This run uses the ASAP7 PDK with modified .lib files. The gates' delay, capacitance and power values were changed, so the results differ from those of the original ASAP7. The other PDK files (.lef, .gds, wire RC) are unchanged.

### src/rtl/mult_div_unit_pkg.sv
// ----------------------------------------------------------------------------
// mult_div_unit_pkg
// Shared constants for the iterative multiply/divide unit: the operation
// encodings seen on the op port, the ALU-level op group decode bits, the
// FSM state encodings and the iteration count.
// ----------------------------------------------------------------------------
package mult_div_unit_pkg;

   // op port encodings
   localparam logic [1:0] OP_MULT  = 2'b00;
   localparam logic [1:0] OP_MULTU = 2'b01;
   localparam logic [1:0] OP_DIV   = 2'b10;
   localparam logic [1:0] OP_DIVU  = 2'b11;

   // op[1] selects the divide group, op[0] selects unsigned operation
   localparam int OP_BIT_DIV      = 1;
   localparam int OP_BIT_UNSIGNED = 0;

   // FSM state encodings
   localparam logic [1:0] ST_IDLE = 2'b00;
   localparam logic [1:0] ST_RUN  = 2'b01;
   localparam logic [1:0] ST_DONE = 2'b10;

   // radix-2 iterations per operation
   localparam int MDU_ITERS = 32;

endpackage

### src/rtl/mult_div_unit.sv
// ----------------------------------------------------------------------------
// mult_div_unit
// Iterative 32x32 multiply / divide unit, one radix-2 step per clock.
// Signed ops run on magnitudes; signs are applied to the final result only,
// so hi/lo never show intermediate values.
//
// Ports
//   clk    : clock, all state changes on rising edge
//   reset  : synchronous active-high reset
//   a      : multiplicand / dividend (sampled on accepted start)
//   b      : multiplier / divisor    (sampled on accepted start)
//   op     : 00 MULT, 01 MULTU, 10 DIV, 11 DIVU
//   start  : request a new operation (accepted in IDLE or DONE)
//   busy   : high while in RUN
//   done   : one-cycle pulse when hi/lo take a new result
//   hi, lo : product[63:32]/[31:0] or remainder/quotient
//
// FSM
//   state   | meaning
//   --------+------------------------------------------------------------
//   ST_IDLE | waiting for start, hi/lo hold last result
//   ST_RUN  | one shift-add / shift-subtract step per cycle, 32 cycles
//   ST_DONE | done=1 for this cycle; start here launches back-to-back
// ----------------------------------------------------------------------------
module mult_div_unit
   import mult_div_unit_pkg::*;
#(
   parameter int WIDTH = 32
) (
   input  logic             clk,
   input  logic             reset,
   input  logic [WIDTH-1:0] a,
   input  logic [WIDTH-1:0] b,
   input  logic [1:0]       op,
   input  logic             start,
   output logic             busy,
   output logic             done,
   output logic [WIDTH-1:0] hi,
   output logic [WIDTH-1:0] lo
);

   localparam int W = WIDTH;

   logic [1:0]     r_state;
   logic [5:0]     r_cnt;
   logic [W-1:0]   r_opnd;
   logic [2*W-1:0] r_wrk;
   logic           r_is_div;
   logic           r_neg_q;
   logic           r_neg_r;
   logic [W-1:0]   r_hi;
   logic [W-1:0]   r_lo;

   logic           w_accept;
   logic           w_signed;
   logic           w_neg_a;
   logic           w_neg_b;
   logic           w_b_zero;
   logic [W-1:0]   w_abs_a;
   logic [W-1:0]   w_abs_b;
   logic [W-1:0]   w_wrk_hi;
   logic [W-1:0]   w_wrk_lo;
   logic [W:0]     w_add_x;
   logic [W:0]     w_add_y;
   logic           w_add_c;
   logic [W:0]     w_sum;
   logic [W-1:0]   w_nxt_hi;
   logic [W-1:0]   w_nxt_lo;
   logic [2*W-1:0] w_prod_neg;
   logic [W-1:0]   w_res_hi;
   logic [W-1:0]   w_res_lo;
   logic           w_last;

   // ---------------------------------------------------------------------
   // operand capture
   // ---------------------------------------------------------------------
   assign w_accept = start && (r_state != ST_RUN);
   assign w_signed = ~op[OP_BIT_UNSIGNED];
   assign w_neg_a  = w_signed & a[W-1];
   assign w_neg_b  = w_signed & b[W-1];
   assign w_b_zero = (b == '0);
   // -2^31 negates to itself, which is the correct unsigned magnitude
   assign w_abs_a  = w_neg_a ? (~a + 1'b1) : a;
   assign w_abs_b  = w_neg_b ? (~b + 1'b1) : b;

   // ---------------------------------------------------------------------
   // shared 33-bit adder/subtractor
   //   multiply : {0,hi} + (lo[0] ? {0,M} : 0)
   //   divide   : {hi,lo[msb]} - {0,D}; bit W is the borrow/sign since the
   //              partial remainder is always below D
   // ---------------------------------------------------------------------
   assign w_wrk_hi = r_wrk[2*W-1:W];
   assign w_wrk_lo = r_wrk[W-1:0];

   always_comb begin
      w_add_x = {1'b0, w_wrk_hi};
      w_add_y = '0;
      w_add_c = 1'b0;
      if (r_is_div) begin
         w_add_x = {w_wrk_hi, w_wrk_lo[W-1]};
         w_add_y = ~{1'b0, r_opnd};
         w_add_c = 1'b1;
      end else if (w_wrk_lo[0]) begin
         w_add_y = {1'b0, r_opnd};
      end
   end

   assign w_sum = w_add_x + w_add_y + {{W{1'b0}}, w_add_c};

   always_comb begin
      w_nxt_hi = w_sum[W:1];
      w_nxt_lo = {w_sum[0], w_wrk_lo[W-1:1]};
      if (r_is_div) begin
         if (w_sum[W]) begin
            // restore: keep the shifted remainder, quotient bit 0
            w_nxt_hi = w_add_x[W-1:0];
            w_nxt_lo = {w_wrk_lo[W-2:0], 1'b0};
         end else begin
            w_nxt_hi = w_sum[W-1:0];
            w_nxt_lo = {w_wrk_lo[W-2:0], 1'b1};
         end
      end
   end

   // ---------------------------------------------------------------------
   // sign application on the last iteration's output
   // ---------------------------------------------------------------------
   assign w_prod_neg = ~{w_nxt_hi, w_nxt_lo} + 1'b1;

   always_comb begin
      w_res_hi = w_nxt_hi;
      w_res_lo = w_nxt_lo;
      if (r_is_div) begin
         if (r_neg_r) w_res_hi = ~w_nxt_hi + 1'b1;
         if (r_neg_q) w_res_lo = ~w_nxt_lo + 1'b1;
      end else if (r_neg_q) begin
         w_res_hi = w_prod_neg[2*W-1:W];
         w_res_lo = w_prod_neg[W-1:0];
      end
   end

   assign w_last = (r_cnt == 6'(MDU_ITERS - 1));

   // ---------------------------------------------------------------------
   // FSM and datapath registers
   // ---------------------------------------------------------------------
   always_ff @(posedge clk) begin
      if (reset) begin
         r_state  <= ST_IDLE;
         r_cnt    <= '0;
         r_opnd   <= '0;
         r_wrk    <= '0;
         r_is_div <= 1'b0;
         r_neg_q  <= 1'b0;
         r_neg_r  <= 1'b0;
         r_hi     <= '0;
         r_lo     <= '0;
      end else begin
         case (r_state)
            ST_IDLE, ST_DONE: begin
               if (w_accept) begin
                  r_state  <= ST_RUN;
                  r_cnt    <= '0;
                  r_is_div <= op[OP_BIT_DIV];
                  if (op[OP_BIT_DIV]) begin
                     r_opnd  <= w_abs_b;
                     r_wrk   <= {{W{1'b0}}, w_abs_a};
                     // a zero divisor yields an all-ones quotient that must
                     // not be negated; the remainder then equals a
                     r_neg_q <= (w_neg_a ^ w_neg_b) & ~w_b_zero;
                     r_neg_r <= w_neg_a;
                  end else begin
                     r_opnd  <= w_abs_a;
                     r_wrk   <= {{W{1'b0}}, w_abs_b};
                     r_neg_q <= w_neg_a ^ w_neg_b;
                     r_neg_r <= 1'b0;
                  end
               end else begin
                  r_state <= ST_IDLE;
               end
            end
            ST_RUN: begin
               r_wrk <= {w_nxt_hi, w_nxt_lo};
               r_cnt <= r_cnt + 6'd1;
               if (w_last) begin
                  r_state <= ST_DONE;
                  r_hi    <= w_res_hi;
                  r_lo    <= w_res_lo;
               end
            end
            default: r_state <= ST_IDLE;
         endcase
      end
   end

   assign busy = (r_state == ST_RUN);
   assign done = (r_state == ST_DONE);
   assign hi   = r_hi;
   assign lo   = r_lo;

endmodule
### config.mk
export PLATFORM = asap7
export DESIGN_NAME = mult_div_unit
export DESIGN_NICKNAME = d
export VERILOG_FILES = /design/src/rtl/mult_div_unit_pkg.sv /design/src/rtl/mult_div_unit.sv
export SDC_FILE = /design/constraint.sdc
export NUM_CORES = 1
export LEC_CHECK = 0
export BUFFER_PORTS_ARGS = -buffer_cell BUFx3_ASAP7_75t_R
export CORE_ASPECT_RATIO = 1.1
export CORE_MARGIN = 0.5
export CORE_UTILIZATION = 60
export CORNER = TC
export CTS_CLUSTER_SIZE = 12
export DETAILED_ROUTE_END_ITERATION = 10
export PLACE_DENSITY = 0.81
export SYNTH_ARGS = -nofsm -noshare
export SYNTH_HDL_FRONTEND = slang
export SYNTH_SLANG_ARGS = --single-unit
export TC_NLDM_LIB_FILES = /design/modified/asap7sc7p5t_AO_RVT_TT_nldm_211120.lib /design/modified/asap7sc7p5t_INVBUF_RVT_TT_nldm_220122.lib /design/modified/asap7sc7p5t_OA_RVT_TT_nldm_211120.lib /design/modified/asap7sc7p5t_SIMPLE_RVT_TT_nldm_211120.lib /design/modified/asap7sc7p5t_SEQ_RVT_TT_nldm_220123.lib
### constraint.sdc
# times in ps, capacitances in fF
create_clock -name clk -period 1210 [get_ports clk]
set_clock_uncertainty 20 [all_clocks]
set_input_delay 60.5 -clock clk [delete_from_list [all_inputs] [get_ports clk]]
set_output_delay 60.5 -clock clk [all_outputs]
set_load 2 [all_outputs]
### asap7_excerpts/config.mk
# Excerpt of asap7/config.mk
# The design's config.mk overrides what is set with ?=.
export DONT_USE_CELLS          = *x1p*_ASAP7* *xp*_ASAP7*
export DONT_USE_CELLS          += SDF* ICG*
export IO_PLACER_H             ?= M4
export IO_PLACER_V             ?= M5
export MIN_ROUTING_LAYER       ?= M2
export MIN_CLK_ROUTING_LAYER   ?= M4
export MAX_ROUTING_LAYER       ?= M7
### asap7_excerpts/tech.lef
# Excerpt of asap7/lef/asap7_tech_1x_201209.lef
LAYER M1
  TYPE ROUTING ;
  DIRECTION VERTICAL ;
  PITCH 0.036 ;
  WIDTH 0.018 ;
END M1
LAYER M2
  TYPE ROUTING ;
  DIRECTION HORIZONTAL ;
  WIDTH 0.018 ;
  PITCH 0.045 0.036 ;
END M2
LAYER M3
  TYPE ROUTING ;
  DIRECTION VERTICAL ;
  PITCH 0.036 ;
  WIDTH 0.018 ;
END M3
LAYER M4
  TYPE ROUTING ;
  DIRECTION HORIZONTAL ;
  PITCH 0.048 ;
  WIDTH 0.024 ;
END M4
LAYER M5
  TYPE ROUTING ;
  DIRECTION VERTICAL ;
  PITCH 0.048 ;
  WIDTH 0.024 ;
END M5
LAYER M6
  TYPE ROUTING ;
  DIRECTION HORIZONTAL ;
  PITCH 0.064 ;
  WIDTH 0.032 ;
END M6
LAYER M7
  TYPE ROUTING ;
  DIRECTION VERTICAL ;
  PITCH 0.064 ;
  WIDTH 0.032 ;
  TYPE ROUTING ;
  DIRECTION VERTICAL ;
END M7
# Excerpt of asap7/lef/asap7sc7p5t_28_R_1x_220121a.lef
SITE asap7sc7p5t
  CLASS CORE ;
  SIZE 0.054 BY 0.270 ;
END asap7sc7p5t
### asap7_excerpts/setRC.tcl
# Excerpt of asap7/setRC.tcl
# Resistance in kohm and capacitance in fF, per um of wire. Final timing uses extracted values instead.
set_layer_rc -layer M2 -resistance 4.62311E-02 -capacitance 1.84542E-01
set_layer_rc -layer M3 -resistance 3.63251E-02 -capacitance 1.53955E-01
set_layer_rc -layer M4 -resistance 2.03083E-02 -capacitance 1.89434E-01
set_layer_rc -layer M5 -resistance 1.93005E-02 -capacitance 1.71593E-01
set_layer_rc -layer M6 -resistance 1.18619E-02 -capacitance 1.76146E-01
set_layer_rc -layer M7 -resistance 1.25311E-02 -capacitance 1.47030E-01
set_wire_rc -signal -resistance 3.23151E-02 -capacitance 1.73323E-01
set_wire_rc -clock -resistance 5.13971E-02 -capacitance 1.44549E-01
### asap7_excerpts/modified/cells.lib
/* modified .lib: these are not the original PDK's values */
/* An excerpt, not the whole library; the values are the modified ones that the flow read. It holds,
   for a selection of cell families, the type with the most total area after synthesis of the first
   run. It also covers part of the worst setup path after synthesis of the first run. Delay tables
   are given for some arcs of that path, cut to the rows and columns near its slews and loads. Of an
   arc's conditions, only those that set its delay on the path are kept. The other tables are
   samples, cut to their first index points. Units and nominal conditions, the same in each file,
   are given once. Other cells, attributes and tables are omitted. */
/* /design/modified/asap7sc7p5t_AO_RVT_TT_nldm_211120.lib (modified) */
library (asap7sc7p5t_AO_RVT_TT_nldm_211120) {
  delay_model : table_lookup;
  capacitive_load_unit (1,ff);
  leakage_power_unit : "1pW";
  time_unit : "1ps";
  voltage_unit : "1V";
  nom_voltage : 0.7;
  lu_table_template (delay_template_7x7_x1) {
    variable_1 : input_net_transition;
    variable_2 : total_output_net_capacitance;
  }
  power_lut_template (power_template_7x7_x1) {
    variable_1 : input_transition_time;
    variable_2 : total_output_net_capacitance;
  }
  cell (AO21x1_ASAP7_75t_R) {
    area : 0.08748;
    leakage_power () {
      value : 137.106;
    }
    pin (Y) {
      direction : output;
      function : "(A1 * A2) + (B)";
      timing () {
        related_pin : "A1";
        timing_sense : positive_unate;
        timing_type : combinational;
        cell_rise (delay_template_7x7_x1) {
          index_1 ("5, 10, 20");
          index_2 ("0.72, 1.44");
          values ( \
            "13.6311, 16.3065", \
            "14.5368, 17.211", \
            "16.2006, 18.8775" \
          );
        }
      }
      internal_power () {
        related_pin : "B";
        when : "(!A1 * !A2)";
        rise_power (power_template_7x7_x1) {
          index_1 ("5, 10, 20");
          index_2 ("0.72, 1.44, 2.88");
          values ( \
            "0.115222, 0.119844, 0.123627", \
            "0.11048, 0.11484, 0.118763", \
            "0.105833, 0.109508, 0.114458" \
          );
        }
      }
    }
    pin (A1) {
      direction : input;
      capacitance : 0.550465;
    }
    pin (A2) {
      direction : input;
      capacitance : 0.56432;
    }
    pin (B) {
      direction : input;
      capacitance : 0.56503;
    }
  }
}
/* /design/modified/asap7sc7p5t_INVBUF_RVT_TT_nldm_220122.lib (modified) */
library (asap7sc7p5t_INVBUF_RVT_TT_nldm_211120) {
  lu_table_template (delay_template_7x7_x1) {
    variable_1 : input_net_transition;
    variable_2 : total_output_net_capacitance;
  }
  cell (BUFx2_ASAP7_75t_R) {
    area : 0.0729;
    leakage_power () {
      value : 129.605;
    }
    pin (Y) {
      direction : output;
      function : "A";
      timing () {
        related_pin : "A";
        timing_sense : positive_unate;
        timing_type : combinational;
        cell_fall (delay_template_7x7_x1) {
          index_1 ("10, 20, 40");
          index_2 ("1.44, 2.88, 5.76, 11.52");
          values ( \
            "15.1157, 17.4185, 21.3661, 28.6251", \
            "17.8757, 20.1143, 24.0116, 31.3471", \
            "22.7035, 25.0662, 29.0293, 36.3175" \
          );
        }
      }
    }
    pin (A) {
      direction : input;
      capacitance : 0.480851;
    }
  }
  cell (INVx1_ASAP7_75t_R) {
    area : 0.04374;
    leakage_power () {
      value : 59.8558;
    }
    pin (Y) {
      direction : output;
      function : "!A";
    }
    pin (A) {
      direction : input;
      capacitance : 0.471145;
    }
  }
  cell (INVx2_ASAP7_75t_R) {
    area : 0.05832;
    pin (Y) {
      direction : output;
      function : "!A";
      timing () {
        related_pin : "A";
        timing_sense : negative_unate;
        timing_type : combinational;
        cell_fall (delay_template_7x7_x1) {
          index_1 ("10, 20, 40");
          index_2 ("2.88, 5.76, 11.52");
          values ( \
            "11.7089, 17.2659, 28.4218", \
            "15.4431, 21.547, 32.6406", \
            "20.5569, 28.8355, 41.3681" \
          );
        }
      }
    }
    pin (A) {
      direction : input;
      capacitance : 0.906536;
    }
  }
}
/* /design/modified/asap7sc7p5t_OA_RVT_TT_nldm_211120.lib (modified) */
library (asap7sc7p5t_OA_RVT_TT_nldm_211120) {
  lu_table_template (delay_template_7x7_x1) {
    variable_1 : input_net_transition;
    variable_2 : total_output_net_capacitance;
  }
  cell (OA21x2_ASAP7_75t_R) {
    area : 0.10206;
    leakage_power () {
      value : 352.088;
    }
    pin (Y) {
      direction : output;
      function : "(A1 * B) + (A2 * B)";
      timing () {
        related_pin : "A2";
        timing_sense : positive_unate;
        timing_type : combinational;
        cell_rise (delay_template_7x7_x1) {
          index_1 ("5, 10, 20, 40, 80");
          index_2 ("1.44, 2.88, 5.76");
          values ( \
            "21.1034, 24.8861, 31.4399", \
            "22.6177, 26.4017, 32.9525", \
            "25.8339, 29.6526, 36.197", \
            "31.3716, 35.2426, 41.8356", \
            "38.6476, 42.548, 49.194" \
          );
        }
      }
    }
    pin (A1) {
      direction : input;
      capacitance : 0.52695;
    }
    pin (A2) {
      direction : input;
      capacitance : 0.555646;
    }
    pin (B) {
      direction : input;
      capacitance : 0.544021;
    }
  }
}
/* /design/modified/asap7sc7p5t_SIMPLE_RVT_TT_nldm_211120.lib (modified) */
library (asap7sc7p5t_SIMPLE_RVT_TT_nldm_211120) {
  lu_table_template (delay_template_7x7_x1) {
    variable_1 : input_net_transition;
    variable_2 : total_output_net_capacitance;
  }
  power_lut_template (power_template_7x7_x1) {
    variable_1 : input_transition_time;
    variable_2 : total_output_net_capacitance;
  }
  cell (AND2x2_ASAP7_75t_R) {
    area : 0.08748;
    leakage_power () {
      value : 206.705;
    }
    pin (Y) {
      direction : output;
      function : "(A * B)";
      internal_power () {
        related_pin : "B";
        rise_power (power_template_7x7_x1) {
          index_1 ("5, 10");
          index_2 ("1.44, 2.88");
          values ( \
            "0.231128, 0.241592", \
            "0.226664, 0.237013" \
          );
        }
      }
    }
    pin (A) {
      direction : input;
      capacitance : 0.439827;
    }
    pin (B) {
      direction : input;
      capacitance : 0.478953;
    }
  }
  cell (AND5x1_ASAP7_75t_R) {
    area : 0.11664;
    pin (Y) {
      direction : output;
      function : "(A * B * C * D * E)";
      timing () {
        related_pin : "C";
        timing_sense : positive_unate;
        timing_type : combinational;
        cell_rise (delay_template_7x7_x1) {
          index_1 ("5, 10, 20");
          index_2 ("5.76, 11.52, 23.04");
          values ( \
            "65.5193, 91.637, 142.324", \
            "66.7665, 92.8958, 143.583", \
            "68.9212, 95.0457, 145.736" \
          );
        }
      }
    }
    pin (A) {
      direction : input;
      capacitance : 0.469063;
    }
    pin (B) {
      direction : input;
      capacitance : 0.425572;
    }
    pin (C) {
      direction : input;
      capacitance : 0.424728;
    }
    pin (D) {
      direction : input;
      capacitance : 0.426037;
    }
    pin (E) {
      direction : input;
      capacitance : 0.459572;
    }
  }
  cell (MAJx2_ASAP7_75t_R) {
    area : 0.13122;
    leakage_power () {
      value : 247.768;
    }
    pin (Y) {
      direction : output;
      function : "(A * B) + (A * C) + (B * C)";
      timing () {
        related_pin : "A";
        timing_sense : positive_unate;
        timing_type : combinational;
        cell_rise (delay_template_7x7_x1) {
          index_1 ("5, 10");
          index_2 ("1.44, 2.88, 5.76");
          values ( \
            "20.4981, 24.1354, 30.3113", \
            "21.8934, 25.5235, 31.6991" \
          );
        }
      }
    }
    pin (A) {
      direction : input;
      capacitance : 0.412356;
    }
    pin (B) {
      direction : input;
      capacitance : 0.77812;
    }
    pin (C) {
      direction : input;
      capacitance : 0.661717;
    }
  }
  cell (NAND2x1_ASAP7_75t_R) {
    area : 0.08748;
    leakage_power () {
      value : 177.909;
    }
    pin (Y) {
      direction : output;
      function : "(!A) + (!B)";
      timing () {
        related_pin : "A";
        timing_sense : negative_unate;
        timing_type : combinational;
        cell_rise (delay_template_7x7_x1) {
          index_1 ("5, 10, 20");
          index_2 ("0.72, 1.44, 2.88");
          values ( \
            "11.8299, 15.2091, 21.8", \
            "13.7854, 17.2756, 23.8445", \
            "17.9558, 21.3801, 28.0304" \
          );
        }
      }
    }
    pin (A) {
      direction : input;
      capacitance : 0.81195;
    }
    pin (B) {
      direction : input;
      capacitance : 0.812071;
    }
  }
  cell (NOR2x1_ASAP7_75t_R) {
    area : 0.08748;
    leakage_power () {
      value : 86.9866;
    }
    pin (Y) {
      direction : output;
      function : "(!A * !B)";
      timing () {
        related_pin : "A";
        timing_sense : negative_unate;
        timing_type : combinational;
        cell_rise (delay_template_7x7_x1) {
          index_1 ("5, 10");
          index_2 ("0.72, 1.44, 2.88");
          values ( \
            "7.97669, 10.388, 15.1384", \
            "9.26898, 11.6994, 16.4744" \
          );
        }
      }
    }
    pin (A) {
      direction : input;
      capacitance : 0.741006;
    }
    pin (B) {
      direction : input;
      capacitance : 0.752713;
    }
  }
  cell (OR3x1_ASAP7_75t_R) {
    area : 0.08748;
    leakage_power () {
      value : 97.7986;
    }
    pin (Y) {
      direction : output;
      function : "(A) + (B) + (C)";
      timing () {
        related_pin : "A";
        timing_sense : positive_unate;
        timing_type : combinational;
        cell_rise (delay_template_7x7_x1) {
          index_1 ("10, 20, 40");
          index_2 ("0.72, 1.44");
          values ( \
            "16.029, 19.2973", \
            "19.1053, 22.3815", \
            "23.1507, 26.508" \
          );
        }
      }
    }
    pin (A) {
      direction : input;
      capacitance : 0.490952;
    }
    pin (B) {
      direction : input;
      capacitance : 0.459041;
    }
    pin (C) {
      direction : input;
      capacitance : 0.459279;
    }
  }
  cell (XNOR2x2_ASAP7_75t_R) {
    area : 0.16038;
    leakage_power () {
      value : 484.901;
    }
    pin (Y) {
      direction : output;
      function : "(A * B) + (!A * !B)";
    }
    pin (A) {
      direction : input;
      capacitance : 0.81703;
    }
    pin (B) {
      direction : input;
      capacitance : 0.789892;
    }
  }
  cell (XOR2x2_ASAP7_75t_R) {
    area : 0.16038;
    pin (Y) {
      direction : output;
      function : "(A * !B) + (!A * B)";
      timing () {
        related_pin : "B";
        timing_sense : negative_unate;
        timing_type : combinational;
        when : "A";
        cell_fall (delay_template_7x7_x1) {
          index_1 ("5, 10");
          index_2 ("1.44, 2.88");
          values ( \
            "24.1982, 26.9292", \
            "25.2516, 27.9762" \
          );
        }
      }
    }
    pin (A) {
      direction : input;
      capacitance : 0.773503;
    }
    pin (B) {
      direction : input;
      capacitance : 0.816506;
    }
  }
}
/* /design/modified/asap7sc7p5t_SEQ_RVT_TT_nldm_220123.lib (modified) */
library (asap7sc7p5t_SEQ_RVT_TT_nldm_220123) {
  lu_table_template (delay_template_7x7) {
    variable_1 : input_net_transition;
    variable_2 : total_output_net_capacitance;
  }
  power_lut_template (passive_power_template_7x1) {
    variable_1 : input_transition_time;
  }
  cell (DFFHQNx1_ASAP7_75t_R) {
    area : 0.2916;
    leakage_power () {
      value : 461.771;
    }
    pin (QN) {
      direction : output;
      function : "IQN";
      timing () {
        related_pin : "CLK";
        timing_sense : non_unate;
        timing_type : rising_edge;
        cell_rise (delay_template_7x7) {
          index_1 ("5, 10, 20");
          index_2 ("0.72, 1.44, 2.88");
          values ( \
            "50.6364, 55.8992, 64.4705", \
            "52.5002, 57.7689, 66.342", \
            "56.0192, 61.2894, 69.8615" \
          );
        }
      }
    }
    pin (CLK) {
      direction : input;
      capacitance : 0.474736;
      internal_power () {
        when : "(!D * !QN)";
        fall_power (passive_power_template_7x1) {
          index_1 ("5, 10, 20");
          values ( \
            "0.545145, 0.541885, 0.536281" \
          );
        }
      }
    }
    pin (D) {
      direction : input;
      capacitance : 0.558822;
    }
    ff (IQN,IQNN) {
      clocked_on : "CLK";
      next_state : "!D";
    }
  }
}
# results with the modified .lib
== Yosys cells after proc, flatten, opt, wreduce, memory -nomap -nowiden ==
Cells that the tools add are included.
Word-level totals
  register bits: 171
  output and inout bits: 66
  word-level logic and storage cells: 70
Cells by class
  equal/unequal tests: 6
  muxes and demuxes: 27
  add/subtract/negate cells: 8
  bitwise operators: 12
  reduce and logical (&&, ||, !) cells: 8
Operator list (number)
  two-way mux 32 bit: 14
  adder 32 x 1 -> 32 bit (second input constant): 4
  NOT 32 bit: 4
  case mux 64 bit (2 select lines): 1
  two-way mux 33 bit: 2
  adder 64 x 1 -> 64 bit (second input constant): 1
  two-way mux 64 bit: 1
  NOT 64 bit: 1
  adder 33 x 1 -> 33 bit: 1
  adder 33 bit: 1
  NOT 32 -> 33 bit: 1
  zero test 32 bit: 1
  case mux 6 bit (2 select lines): 1
  adder 6 x 1 -> 6 bit (second input constant): 1
  == test 6 x 5 -> 1 bit (second input constant): 1
  two-way mux 6 bit: 1
  AND reduction 2 bit: 3
  two-way mux 1 bit: 5
  inequality test 2 x 1 -> 1 bit (second input constant): 2
  case mux 2 bit (2 select lines): 1
  AND 1 bit: 3
  == test 2 x 1 -> 1 bit (second input constant): 1
  == test 2 bit (second input constant): 1
  zero test 2 bit: 1
  7 further kinds: 8

== Longest topological paths before layout ==
Gate-level depths: netlist of the first run.
  word-level depth: 10
  mapped depth: 37

== Worst setup path before layout of the first run ==
No wires, ideal clock.
  path type: register to register
  start: register r_is_div
  end: register r_hi[26], in the netlist hi[26]
  path slack: 227.5 ps
  data required time: 1184.8 ps
  path buffers: 15
  arrival: 957.3 ps
  stages on the path, launching flop included: 37
  clock period less this slack: 982.5 ps
  setup time: 5.2 ps
  cells stage by stage: DFFHQNx1 -> BUFx3 -> INVx2 -> BUFx2 -> BUFx2 -> BUFx2 -> BUFx2 -> BUFx2 -> BUFx2 -> BUFx2 -> BUFx2 -> BUFx2 -> BUFx2 -> BUFx2 -> AO21x1 -> FAx1 -> INVx1 -> FAx1 -> INVx1 -> OA21x2 -> NAND2x1 -> AOI21x1 -> AOI221x1 -> NOR3x1 -> OAI21x1 -> OA21x2 -> BUFx3 -> OR3x1 -> AND5x1 -> AND4x1 -> AND4x1 -> BUFx2 -> AND4x1 -> OA21x2 -> XOR2x2 -> OA211x2 -> BUFx2
Between the ends
  cells in the longest elaborated chain, start to end: 9
  elaborated cells between the ends (all ways): 16
  classes of those cells: 4 x add/sub; 10 x mux; 2 x bitwise
Ends and longest elaborated chain
  start, declared: RTL line mult_div_unit.sv:48  | logic r_is_div;
  start signal, assigned: RTL line mult_div_unit.sv:164  | r_is_div <= op[OP_BIT_DIV];
  two-way mux 33 bit: RTL line mult_div_unit.sv:99  | if (r_is_div) begin
  adder 33 bit: RTL line mult_div_unit.sv:108  | assign w_sum = w_add_x + w_add_y + {{W{1'b0}}, w_add_c};
  adder 33 x 1 -> 33 bit: RTL line mult_div_unit.sv:108
  two-way mux 1 bit / two-way mux 32 bit (equally long branches): RTL line mult_div_unit.sv:114  | if (w_sum[W]) begin
  two-way mux 32 bit: RTL line mult_div_unit.sv:113  | if (r_is_div) begin
  NOT 64 bit / NOT 32 bit (equally long branches): RTL line mult_div_unit.sv:128, mult_div_unit.sv:134
  adder 64 x 1 -> 64 bit / adder 32 x 1 -> 32 bit (equally long branches): RTL line mult_div_unit.sv:128, mult_div_unit.sv:134
  two-way mux 32 bit (on tied branches): RTL line mult_div_unit.sv:136, mult_div_unit.sv:134
  two-way mux 32 bit *: RTL line mult_div_unit.sv:133  | if (r_is_div) begin
  end signal, assigned: RTL line mult_div_unit.sv:187  | r_hi <= w_res_hi;
  end, declared: RTL line mult_div_unit.sv:51  | logic [W-1:0] r_hi;
Every way passes the cells marked *; elsewhere a longest branch is shown, timed or not.
A chain may end at the register's enable or synchronous reset.

== Final worst setup path of the first run ==
  start: register r_wrk[0]
  end: register r_hi[26], in the netlist hi[26]
Between the ends
  cells in the longest elaborated chain, start to end: 10
  elaborated cells between the ends (all ways): 15
  classes of those cells: 4 x add/sub; 9 x mux; 2 x bitwise
Ends and longest elaborated chain
  start, declared: RTL line mult_div_unit.sv:47  | logic [2*W-1:0] r_wrk;
  start signal, assigned: RTL line mult_div_unit.sv:167  | r_wrk <= {{W{1'b0}}, w_abs_a};
  start signal, assigned: RTL line mult_div_unit.sv:174  | r_wrk <= {{W{1'b0}}, w_abs_b};
  start signal, assigned: RTL line mult_div_unit.sv:183  | r_wrk <= {w_nxt_hi, w_nxt_lo};
  two-way mux 32 bit: RTL line mult_div_unit.sv:103  | end else if (w_wrk_lo[0]) begin
  two-way mux 33 bit: RTL line mult_div_unit.sv:99
  adder 33 bit: RTL line mult_div_unit.sv:108
  adder 33 x 1 -> 33 bit: RTL line mult_div_unit.sv:108
  two-way mux 1 bit / two-way mux 32 bit (equally long branches): RTL line mult_div_unit.sv:114
  two-way mux 32 bit: RTL line mult_div_unit.sv:113
  NOT 64 bit / NOT 32 bit (equally long branches): RTL line mult_div_unit.sv:128, mult_div_unit.sv:134
  adder 64 x 1 -> 64 bit / adder 32 x 1 -> 32 bit (equally long branches): RTL line mult_div_unit.sv:128, mult_div_unit.sv:134
  two-way mux 32 bit (on tied branches): RTL line mult_div_unit.sv:136, mult_div_unit.sv:134
  two-way mux 32 bit *: RTL line mult_div_unit.sv:133
Marks and branches as above.

== The excerpt's cells in the synthesized netlist of the first run ==
Instances and area
  DFFHQNx1: number 171, area 49.864 um^2
  AO21x1: number 219, area 19.158 um^2
  AND2x2: number 213, area 18.633 um^2
  XNOR2x2: number 114, area 18.283 um^2
  BUFx2: number 228, area 16.621 um^2
  NAND2x1: number 177, area 15.484 um^2
  OA21x2: number 123, area 12.553 um^2
  XOR2x2: number 69, area 11.066 um^2
  OR3x1: number 122, area 10.673 um^2
  INVx1: number 140, area 6.124 um^2
  NOR2x1: number 59, area 5.161 um^2
  AND5x1: number 14, area 1.633 um^2
  MAJx2: number 9, area 1.181 um^2
  INVx2: number 1, area 0.058 um^2
  other types (27): number 641, area 79.155 um^2
  all cells: number 2300, area 265.648 um^2

== Worst setup path after synthesis of the first run, arc by arc ==
No wires, ideal clock.
Start of the path
  path type: register to register
  launch clock arrival: 0.0 ps
Arc by arc
  DFFHQNx1: pins CLK to QN, transitions rise to rise, input transition 0.0 ps, fanout 1, output load 0.57 fF, cell delay 47.7 ps
  BUFx3: pins A to Y, transitions rise to rise, input transition 17.8 ps, fanout 10, output load 4.95 fF, cell delay 18.8 ps
  INVx2: pins A to Y, transitions rise to fall, input transition 14.1 ps, fanout 7, output load 3.42 fF, cell delay 14.3 ps
  BUFx2: pins A to Y, transitions fall to fall, input transition 17.0 ps, fanout 10, output load 5.08 fF, cell delay 22.3 ps
  BUFx2: pins A to Y, transitions fall to fall, input transition 16.1 ps, fanout 10, output load 5.80 fF, cell delay 23.0 ps
  BUFx2: pins A to Y, transitions fall to fall, input transition 17.9 ps, fanout 10, output load 6.18 fF, cell delay 24.0 ps
  BUFx2: pins A to Y, transitions fall to fall, input transition 18.8 ps, fanout 10, output load 5.83 fF, cell delay 23.8 ps
  BUFx2: pins A to Y, transitions fall to fall, input transition 18.0 ps, fanout 10, output load 5.43 fF, cell delay 23.0 ps
  BUFx2: pins A to Y, transitions fall to fall, input transition 17.0 ps, fanout 10, output load 5.09 fF, cell delay 22.3 ps
  BUFx2: pins A to Y, transitions fall to fall, input transition 16.2 ps, fanout 10, output load 5.38 fF, cell delay 22.5 ps
  BUFx2: pins A to Y, transitions fall to fall, input transition 16.9 ps, fanout 10, output load 4.76 fF, cell delay 21.8 ps
  BUFx2: pins A to Y, transitions fall to fall, input transition 15.4 ps, fanout 10, output load 5.30 fF, cell delay 22.2 ps
  [... 13 more ...]
  OA21x2: pins A2 to Y, transitions rise to rise, input transition 53.2 ps, fanout 8, output load 4.17 fF, cell delay 40.6 ps
  BUFx3: pins A to Y, transitions rise to rise, input transition 25.3 ps, fanout 10, output load 5.64 fF, cell delay 21.2 ps
  OR3x1: pins A to Y, transitions rise to rise, input transition 15.7 ps, fanout 1, output load 0.42 fF, cell delay 16.4 ps
  AND5x1: pins C to Y, transitions rise to rise, input transition 8.7 ps, fanout 5, output load 3.28 fF, cell delay 55.2 ps
  AND4x1: pins B to Y, transitions rise to rise, input transition 42.5 ps, fanout 8, output load 4.11 fF, cell delay 58.2 ps
  AND4x1: pins C to Y, transitions rise to rise, input transition 48.4 ps, fanout 1, output load 0.48 fF, cell delay 38.8 ps
  BUFx2: pins A to Y, transitions rise to rise, input transition 14.9 ps, fanout 10, output load 5.28 fF, cell delay 21.7 ps
  AND4x1: pins C to Y, transitions rise to rise, input transition 20.2 ps, fanout 1, output load 0.55 fF, cell delay 34.5 ps
  OA21x2: pins A2 to Y, transitions rise to rise, input transition 15.8 ps, fanout 1, output load 0.82 fF, cell delay 22.8 ps
  XOR2x2: pins B to Y, transitions rise to fall, input transition 9.9 ps, fanout 1, output load 0.49 fF, cell delay 23.4 ps
  OA211x2: pins A2 to Y, transitions fall to fall, input transition 8.0 ps, fanout 1, output load 0.48 fF, cell delay 30.6 ps
  BUFx2: pins A to Y, transitions fall to fall, input transition 12.7 ps, fanout 1, output load 0.56 fF, cell delay 14.4 ps
End of the path
  arrival: 957.3 ps
  data required time: 1184.8 ps
  path slack: 227.5 ps

# results with the modified .lib
==> results of run 1 <==
cell usage after synthesis (47+ instances only):
master | instances | area [um2]
AND2x2 | 213 | 18.6
AND3x1 | 99 | 8.66
AO21x1 | 219 | 19.2
AOI21x1 | 52 | 6.07
BUFx2 | 228 | 16.6
DFFHQNx1 | 171 | 49.9
INVx1 | 140 | 6.12
NAND2x1 | 177 | 15.5
NOR2x1 | 59 | 5.16
OA211x2 | 106 | 12.4
OA21x2 | 123 | 12.6
OAI22x1 | 47 | 6.85
OR2x2 | 48 | 4.20
OR3x1 | 122 | 10.7
XNOR2x2 | 114 | 18.3
XOR2x2 | 69 | 11.1
metrics by stage:
stage	total power, W	util, %
global placement	0.000476	60.9
CTS	0.000711	63.0
global route	0.000730	63.0
detailed placement	0.000479	60.9
finish	0.000716	63.0
floorplan	0.000451	-
power by group through the flow:
stage          Combinational [W]  Sequential (W)  Clock (W)
6_report                0.000293        0.000187   0.000235
5_1_grt                 0.000301        0.000188   0.000241
4_1_cts                 0.000289        0.000187   0.000235
3_5_place_dp            0.000288        0.000191          0
3_3_place_gp            0.000286        0.000191          0
2_1_floorplan           0.000270        0.000181          0
area by class of cell:
class	instances	share of cell area, %
flip-flops and latches	171	18.1
repair buffers	146	4.72
clock buffers	17	1.93
well taps	162	1.72
inverters	141	2.27
clock inverters	15	1.39
multi-input cells	1752	69.8
path summary, 6_finish.rpt:
check | startpoint | to | slack (ps)
min | reset | hi[0] | 3
max reg2reg | r_wrk[0] | hi[26] | 145
max | r_wrk[0] | hi[26] | 145
min reg2reg | hi[0] | hi[0] | 38
kinds of logic (layout without fill, tap and decap cells):
group / after synthesis / count (layout) / share of synthesized area [%]
adders and majority gates: 11 / 11 / 0.598
AOI/OAI and AO/OA: 722 / 722 / 32.0
and+or+nand+nor: 836 / 836 / 28.8
DFF: 171 / 171 / 18.8
buffers and inverters: 377 / 319 / 8.85
xor gates and xnor gates: 183 / 183 / 11.0
registers in the layout, indices dropped and copies added (netlist names):
register and count:
r_opnd 32, r_wrk 64, r_neg_r 1, r_cnt 6, hi 32, r_is_div 1
r_state 2, lo 32, r_neg_q 1
worst reg2reg max path, delay by kind of cell (launching register included):
family,cells,stage delay (ps)
xor+xnor,1,24
flops,1,63
fa+ha+maj,2,49
buf+inv,4,198
simple gates,9,404
compound gates,8,295
routing by layer:
layer | track usage, % | up-vias | part of all wire (%)
M7 | 0.381 | - | 0.30
M6 | 0 | 8 | 0.031
M5 | 3.25 | 10 | 2.5
M4 | 4.42 | 173 | 13
M3 | 31.9 | 1603 | 50
M2 | 36.0 | 11600 | 35
M1 | - | 7938 | -
==> qor.txt, run 1 <==
Worst Hold Path Cells: 2
number of nets still failing antenna checks after routing: 0
switching power share of the total: 32.3%
diode insertion count for antenna repair: 0
number of port buffers: 134
crit path max fanout: 89
slowest stage cell on the critical path: AO21x1
distinct cell type count after synthesis: 41
hold buffers post-CTS: 0
total global-route track usage: 15.6%
Final Hold Vio Count: 0
dominant delay contributor by cell family on the critical path: simple AND/OR/NAND/NOR gates
most frequent cells in the layout: AO21x1, AND2x2, NAND2x1, DFFHQNx1, BUFx3
Remaining DRCs: 0
layout overhead on the synthesized area: 3.65%
leakage dissipation: 396 nW
Die Outline Area: 486 um2
Final Max Tran Viols: 0
first-pass iteration count of the detailed router: 5
final routed wire length divided by cell count: 2.66 um
crit-path cells: BUFx6f > INVx1 > NAND2x1 > NOR2x1 > AO21x1 > FAx1 > INVx1 > FAx1 > INVx1 > OA21x2 > NAND2x1 > AOI21x1 > AOI221x1 > NOR3x1 > OA21x2 > AO21x1 > OR4x1 > AND5x1 > AND4x1 > AND4x1 > AND4x1 > OA21x2 > XOR2x2 > OA211x2
M4 wirelength from detailed routing: 814 um
number of buffer and inverter stages on the critical path: 4
Num CTS Buffers: 17
number of DRC markers in iteration 0: 525
Layout Nets: 2,300
portion of the post-synthesis area used by sequential elements: 18.8%
cell area after synthesis: 266 um2
largest net degree at the start of global routing: 145
final instance area: 275 um2
combinational share of power: 41.0%
clock power share: 32.9%
CP peak stage delay: 97 ps
normalized max-slew margin: 13.3%
Worst Path Required: 1239 ps
Min Clock Period, post-route: 1065 ps
clock tree root driver cell: BUFx8
dominant register cell in the synthesized netlist: DFFHQNx1
arrival time at the worst endpoint: 1093 ps
post-route fraction of the period consumed by the critical path: 88.0%
die outline height: 23.1 um
global route total overflow: 0
most common library cell in the layout ignoring fill and taps: AO21x1
clock buffer depth: 2
kind of path behind the tightest hold check: in -> reg
Worst IR Drop VDD: 1.61 mV
setup repair after global routing missed its margin: no
via count of the first global-routing pass: 18,600
result of the run: completed
final critical-path setup slack: 145 ps
clock tree from TritonCTS: done
Critical Path Stages: 24
Avg Inst Size Synth: 0.115 um2
share of layout cells above drive strength 1: 41.1%
wire length of the first global-routing pass: 9.71 mm
vias per cell: 8.86
depth of the worst register-to-register path: 24
core outline area: 437 um2
total cell area at the placement stage: 266 um2
setup bufs post-CTS: 0
number of setup violations in the final report: 0
switching power total: 0.000231 W
number of gates resized after CTS: 0
placement row count: 81
number of vias after detailed routing: 21,300
Syn Inst Count: 2,300
horizontal die dimension: 21.1 um
FMAX: 939 MHz
Filler Cell Count: 2,308
count of state elements after synthesis: 171
Sequential Area: 49.9 um2
fraction of synthesis flops using an asynchronous set or reset pin: 0%
area taken by multi-input logic gates: 192 um2
max cap viols: 0
effective utilization at floorplan: 60.8%
worst setup slack before clock tree synthesis: 216 ps
number of placed cells counting well taps: 2,372
sum of negative setup slack: 0 ps
final weighted congestion of routability-driven global placement: 0.669
power per cell area: 2600 nW/um2
Skew-Pair Late Insertion Delay: 63 ps
IO Count: 135
half-perimeter wire length of the detailed placement result: 4.84 mm
Net Count, Synth: 2,371
Clock Sinks: 171
clock-pin slew reported for the worst setup and hold paths after clock tree synthesis: 12 ps
Least-Margin Pin Slew: 277 ps
relative contribution of sequential cells to total power: 26.2%
Cell Int Power: 0.000484 W
M3 routed WL: 3.18 mm
count of placed standard cells in the final layout, fillers left out: 2,404
Worst setup SP type: flop
endpoint kind of the worst setup timing path: flop
Crit Path Class: reg -> reg
detailed-route wire length: 6.39 mm
Clock H-tree levels: 4
WL M2: 2.22 mm
Hold WS: 3.36 ps
Syn. warnings: 1
(Power assumes the default switching activity.)
==> run 2, diff against run 1 <==
- CELL_PAD_IN_SITES_DETAIL_PLACEMENT: unset -> 1
- CELL_PAD_IN_SITES_GLOBAL_PLACEMENT: unset -> 1
- CORE_UTILIZATION: 60 -> 34
- PLACE_DENSITY: 0.81 -> unset
- PLACE_DENSITY_LB_ADDON: unset -> 0.1
# results with the modified .lib
==> run 2 against run 1 <==
Net effect:
- sequential power is essentially flat
- setup slack gained 62 ps
- highest routed layer unchanged
- largest cell class unchanged
- routed wire length grew 27%
==> qor.txt, run 2 (synthesis gave the netlist of run 1 again) <==
hold buffers post-CTS: 0 (unchanged)
largest net degree at the start of global routing: 100 (-31%)
diode insertion count for antenna repair: 0 (unchanged)
half-perimeter wire length of the detailed placement result: 6.30 mm (+30%)
result of the run: completed
number of DRC markers in iteration 0: 456 (-13%)
share of layout cells above drive strength 1: 41.2% (+0.12 points)
Largest register FFs: 64 (unchanged)
core outline area: 775 um2 (+77%)
post-route fraction of the period consumed by the critical path: 82.8% (-5.1 points)
final routed wire length divided by cell count: 3.23 um (+21%)
power per cell area: 2610 nW/um2 (+0.42%)
number of gates resized after CTS: 0 (unchanged)
vias per cell: 8.39 (-5.3%)
normalized max-slew margin: 26.0% (+13 points)
layout overhead on the synthesized area: 4.90%
dominant delay contributor by cell family on the critical path: simple AND/OR/NAND/NOR gates
horizontal die dimension: 27.7 um (+31%)
clock buffer depth: 2 (unchanged)
Layout Nets: 2,303 (+0.13%)
Worst IR Drop VDD: 1.49 mV (-7.2%)
number of setup violations in the final report: 0 (unchanged)
FMAX: 998 MHz (+6.2%)
Final Hold Vio Count: 0 (unchanged)
endpoint kind of the worst setup timing path: flop
most frequent cells in the layout: AO21x1, AND2x2, NAND2x1, DFFHQNx1, BUFx3
IO Count: 135 (unchanged)
top register by number of flip-flops: r_wrk
sum of negative setup slack: 0 ps (unchanged)
kind of path behind the tightest hold check: in -> reg
Hold WS: 19.2 ps (+15.9 ps)
clock-pin slew reported for the worst setup and hold paths after clock tree synthesis: 12 ps (about the same)
number of placed cells counting well taps: 2,484 (+4.7%)
Num CTS Buffers: 17 (unchanged)
Filler Cell Count: 4,616 (+100%)
setup bufs post-CTS: 0 (unchanged)
arrival time at the worst endpoint: 1032 ps (-61 ps)
number of port buffers: 134 (unchanged)
Die Outline Area: 838 um2 (+73%)
setup repair after global routing missed its margin: no
CP peak stage delay: 96 ps (about the same)
leakage dissipation: 397 nW (+0.18%)
Skew-Pair Late Insertion Delay: 63 ps (about the same)
Worst setup SP type: flop
count of placed standard cells in the final layout, fillers left out: 2,516 (+4.7%)
via count of the first global-routing pass: 18,800 (+0.97%)
global route total overflow: 0 (unchanged)
Final Max Tran Viols: 0 (unchanged)
Worst Path Required: 1240 ps (about the same)
Remaining DRCs: 0 (unchanged)
effective utilization at floorplan: 34.3% (-27 points)
crit-path cells: BUFx3 > NAND2x1 > NOR2x1 > AO21x1 > FAx1 > INVx1 > FAx1 > INVx1 > OA21x2 > NAND2x1 > AOI21x1 > AOI221x1 > NOR3x1 > OA21x2 > AO21x1 > OR4x1 > AND5x1 > AND4x1 > AND4x1 > AND4x1 > OA21x2 > XOR2x2 > OA211x2
final weighted congestion of routability-driven global placement: 0.585 (-13%)
max cap viols: 0 (unchanged)
most common library cell in the layout ignoring fill and taps: AO21x1
crit path max fanout: 64 (-28%)
placement row count: 108 (+33%)
die outline height: 30.3 um (+31%)
Clock H-tree levels: 4 (unchanged)
total global-route track usage: 11.4% (-4.2 points)
number of nets still failing antenna checks after routing: 0 (unchanged)
Least-Margin Pin Slew: 237 ps (-40.5 ps)
number of vias after detailed routing: 21,100 (-0.91%)
clock tree root driver cell: BUFx8
Crit Path Class: reg -> reg
number of buffer and inverter stages on the critical path: 3 (-1)
first-pass iteration count of the detailed router: 4 (-1)
clock tree from TritonCTS: done
detailed-route wire length: 8.12 mm (+27%)
Clock Sinks: 171 (unchanged)
wire length of the first global-routing pass: 11.7 mm (+21%)
Min Clock Period, post-route: 1002 ps (-62.1 ps)
slowest stage cell on the critical path: AO21x1
==> run 2: path summary, 6_finish.rpt <==
check / endpoint / from / cells past startpoint / slack, ps
min reg2reg: hi[0] / hi[0] / 1 / 39
max: hi[26] / r_is_div / 23 / 208
max reg2reg: hi[26] / r_is_div / 23 / 208
min: r_wrk[24] / b[24] / 4 / 19
==> run 2: per-stage QoR <==
step	cell area (um2)	setup slack, ps	util [%]	power, W
final	279	208	36.0	0.000727
after CTS	279	227	36.0	0.000729
after detailed placement	270	234	34.8	0.000491
after global placement	270	240	34.8	0.000490
after floorplan	266	228	-	0.000451
after global routing	279	174	36.0	0.000748
==> run 2: area by class of cell <==
type                       count  area (um2)  share of cell area, %
clock inverter                15        3.57                   1.28
tap                          271        7.90                   2.84
multi-input combinational   1752         192                   69.0
inverter                     141        6.27                   2.25
clock buffer                  17        5.31                   1.90
sequential                   171        49.9                   17.9
timing repair buffer         149        13.4                   4.80
==> run 2: worst min-delay path, delay by kind of cell <==
family / cells / cell delay (ps)
compound gates: 2 / 22
xor+xnor: 1 / 21
buf+inv: 1 / 11
==> run 2: where the power goes <==
group          internal [W]  switching (W)
Sequential         0.000172      0.0000152
Clock              0.000153      0.0000863
Combinational      0.000159       0.000141
==> run 2: per-layer routing <==
layer	vias up	part of all wire, %	track usage, %	routed length, um
M3	909	48	22.4	3870
M4	127	5.6	2.37	457
M1	7944	-	-	-
M2	12100	45	28.7	3640
M6	7	0.025	0.00760	2
M7	-	0.14	0.145	11
M5	8	1.7	1.89	138
==> run 3, diff against run 2 <==
- clock period: 1210 -> 990 ps (I/O delays scaled with it)
# results with the modified .lib
==> run 3 against run 2 <==
Net effect:
- setup slack worse by 140 ps
- sequential power up 22%
- combinational power up 24%
- global-route usage up 0.12 points
- first-iteration DRC count up 3.1%
- flip-flop and latch count unchanged
- routed wire length up 0.74%
- non-clock buffer count up 13
- hold slack worse by 10 ps
- maximum frequency up 8.5%
- critical path depth down 5
- via count up 0.77%
- critical path type unchanged
- critical endpoint is now hi[30]
- largest cell class unchanged
==> qor.txt, run 3 (synthesis gave the netlist of run 1 again) <==
global route total overflow: 0 (unchanged)
first-pass iteration count of the detailed router: 4 (unchanged)
core outline area: 775 um2 (unchanged)
vias per cell: 8.41 (+0.25%)
clock tree root driver cell: BUFx8
total chip power: 0.000895 W (+23%)
leakage dissipation: 399 nW (+0.52%)
result of the run: completed
kind of path behind the tightest hold check: in -> reg
Clock H-tree levels: 4 (unchanged)
number of port buffers: 134 (unchanged)
via count of the first global-routing pass: 19,100 (+1.4%)
sum of negative setup slack: 0 ps (unchanged)
Skew-Pair Late Insertion Delay: 63 ps (about the same)
Filler Cell Count: 4,657 (+0.89%)
Sequential Area: 49.9 um2 (unchanged)
Min Clock Period, post-route: 923 ps (-78.9 ps)
Worst Hold Path Cells: 4 (unchanged)
Die Outline Area: 838 um2 (unchanged)
number of gates resized after CTS: 0 (unchanged)
die outline height: 30.3 um (unchanged)
Crit Path Class: reg -> reg
half-perimeter wire length of the detailed placement result: 6.26 mm (-0.52%)
share of layout cells above drive strength 1: 41.5% (+0.29 points)
max cap viols: 0 (unchanged)
wire length of the first global-routing pass: 11.8 mm (+0.86%)
number of vias after detailed routing: 21,300 (+0.77%)
Remaining DRCs: 0 (unchanged)
hold path start: b[27]
largest net degree at the start of global routing: 107 (+7.0%)
total global-route track usage: 11.5% (+0.12 points)
final weighted congestion of routability-driven global placement: 0.581 (-0.58%)
diode insertion count for antenna repair: 0 (unchanged)
Final Hold Vio Count: 0 (unchanged)
arrival time at the worst endpoint: 956 ps (-76 ps)
clock-pin slew reported for the worst setup and hold paths after clock tree synthesis: 13 ps (about the same)
Clock Sinks: 171 (unchanged)
endpoint kind of the worst setup timing path: flop
reg-to-reg critical path startpoint: r_is_div
Largest register FFs: 64 (unchanged)
crit path max fanout: 86 (+34%)
number of setup violations in the final report: 0 (unchanged)
layout overhead on the synthesized area: 5.33%
clock buffer depth: 2 (unchanged)
Worst IR Drop VDD: 1.74 mV (+16%)
horizontal die dimension: 27.7 um (unchanged)
end point of the worst hold path: r_opnd[27]
number of nets still failing antenna checks after routing: 0 (unchanged)
power per cell area: 3200 nW/um2 (+22%)
setup bufs post-CTS: 0 (unchanged)
setup repair after global routing missed its margin: no
top register by number of flip-flops: r_wrk
Final Max Tran Viols: 0 (unchanged)
worst reg2reg setup slack: 67 ps (-141 ps)
worst reg2reg path endpoint: hi[30]
number of DRC markers in iteration 0: 470 (+3.1%)
normalized max-slew margin: 29.6% (+3.6 points)
Worst Path Required: 1022 ps (-217 ps)
effective utilization at floorplan: 34.3% (unchanged)
placement row count: 108 (unchanged)
Worst setup SP type: flop
most frequent cells in the layout: AO21x1, AND2x2, NAND2x1, DFFHQNx1, BUFx3
hold buffers post-CTS: 0 (unchanged)
detailed-route wire length: 8.18 mm (+0.74%)
Least-Margin Pin Slew: 225 ps (-11.7 ps)
most common library cell in the layout ignoring fill and taps: AO21x1
clock tree from TritonCTS: done
Layout Nets: 2,316 (+0.56%)
Num CTS Buffers: 17 (unchanged)
post-route fraction of the period consumed by the critical path: 93.3% (+10 points)
area taken by multi-input logic gates: 192 um2 (unchanged)
IO Count: 135 (unchanged)
depth of the worst register-to-register path: 18 (-22%)
Hold WS: 9.21 ps (-10.0 ps)
final routed wire length divided by cell count: 3.23 um (+0.22%)
FMAX: 1080 MHz (+8.5%)
[run 3: cell types whose count changed in the layout (fill, tap and decap cells not counted)]
cell / before / now
BUFx3: 143 / 156
CKINVDCx10: 1 / 2
CKINVDCx8: 2 / 1
INVx1: 139 / 140
INVx3: 3 / 2
INVx4: 2 / 1
INVx5: 2 / 3
[run 3: worst max-delay path by stage]
stage	start	slack, ps	end	cells past startpoint
final	r_is_div	67	hi[30]	18
after global routing	r_is_div	44	hi[21]	18
after CTS	r_is_div	97	hi[30]	22
after detailed placement	r_is_div	98	hi[26]	22
after global placement	r_is_div	104	hi[26]	22
after floorplan	r_is_div	8	hi[26]	36
[run 3: critical path, cell delays in order (launching register included)]
cell      delay, ps
DFFHQNx3         88
BUFx3            32
BUFx6f           29
AND2x2           61
AO21x1           28
XOR2x2           43
AND3x1           45
AND2x2           42
AO221x1          33
AO21x1           54
BUFx3            38
XNOR2x2          47
OR3x1            29
AND5x1           50
AND5x1           79
AND5x1           61
OAI21x1          16
AND3x1           24
OR3x1            28
[run 3: power breakdown]
part	leakage, nW	internal, W	switching, W
Clock	11.1	0.000187	0.000107
Sequential	76.6	0.000210	0.0000181
Combinational	311	0.000197	0.000174
Total	399	0.000595	0.000299
[run 3: layout make-up]
cell class | count | area share (%)
flip-flops and latches | 171 | 17.8
clock buffers | 17 | 1.90
multi-input cells | 1752 | 68.7
inverters | 141 | 2.24
repair buffers | 162 | 5.19
well taps | 271 | 2.82
clock inverters | 15 | 1.28
[run 3: layer usage]
metal	vias to the layer above	wire [um]	global-route usage [%]	part of all wire, %
M7	-	0	0	0
M6	0	0	0	0
M5	0	127	1.89	1.6
M4	123	499	2.29	6.1
M3	931	3940	22.8	48
M2	12200	3620	28.9	44
M1	7970	-	-	-
[run 3: stage by stage]
step | instances | setup slack (ps) | utilization [%] | area, um2
6_report | 2529 | 66.6 | 36.1 | 280
5_1_grt | 2529 | 43.8 | 36.1 | 280
4_1_cts | 2529 | 97.0 | 36.1 | 280
3_5_place_dp | 2497 | 98.4 | 35.0 | 271
3_3_place_gp | 2497 | 104 | 35.0 | 271
2_1_floorplan | 2300 | 7.52 | - | 266
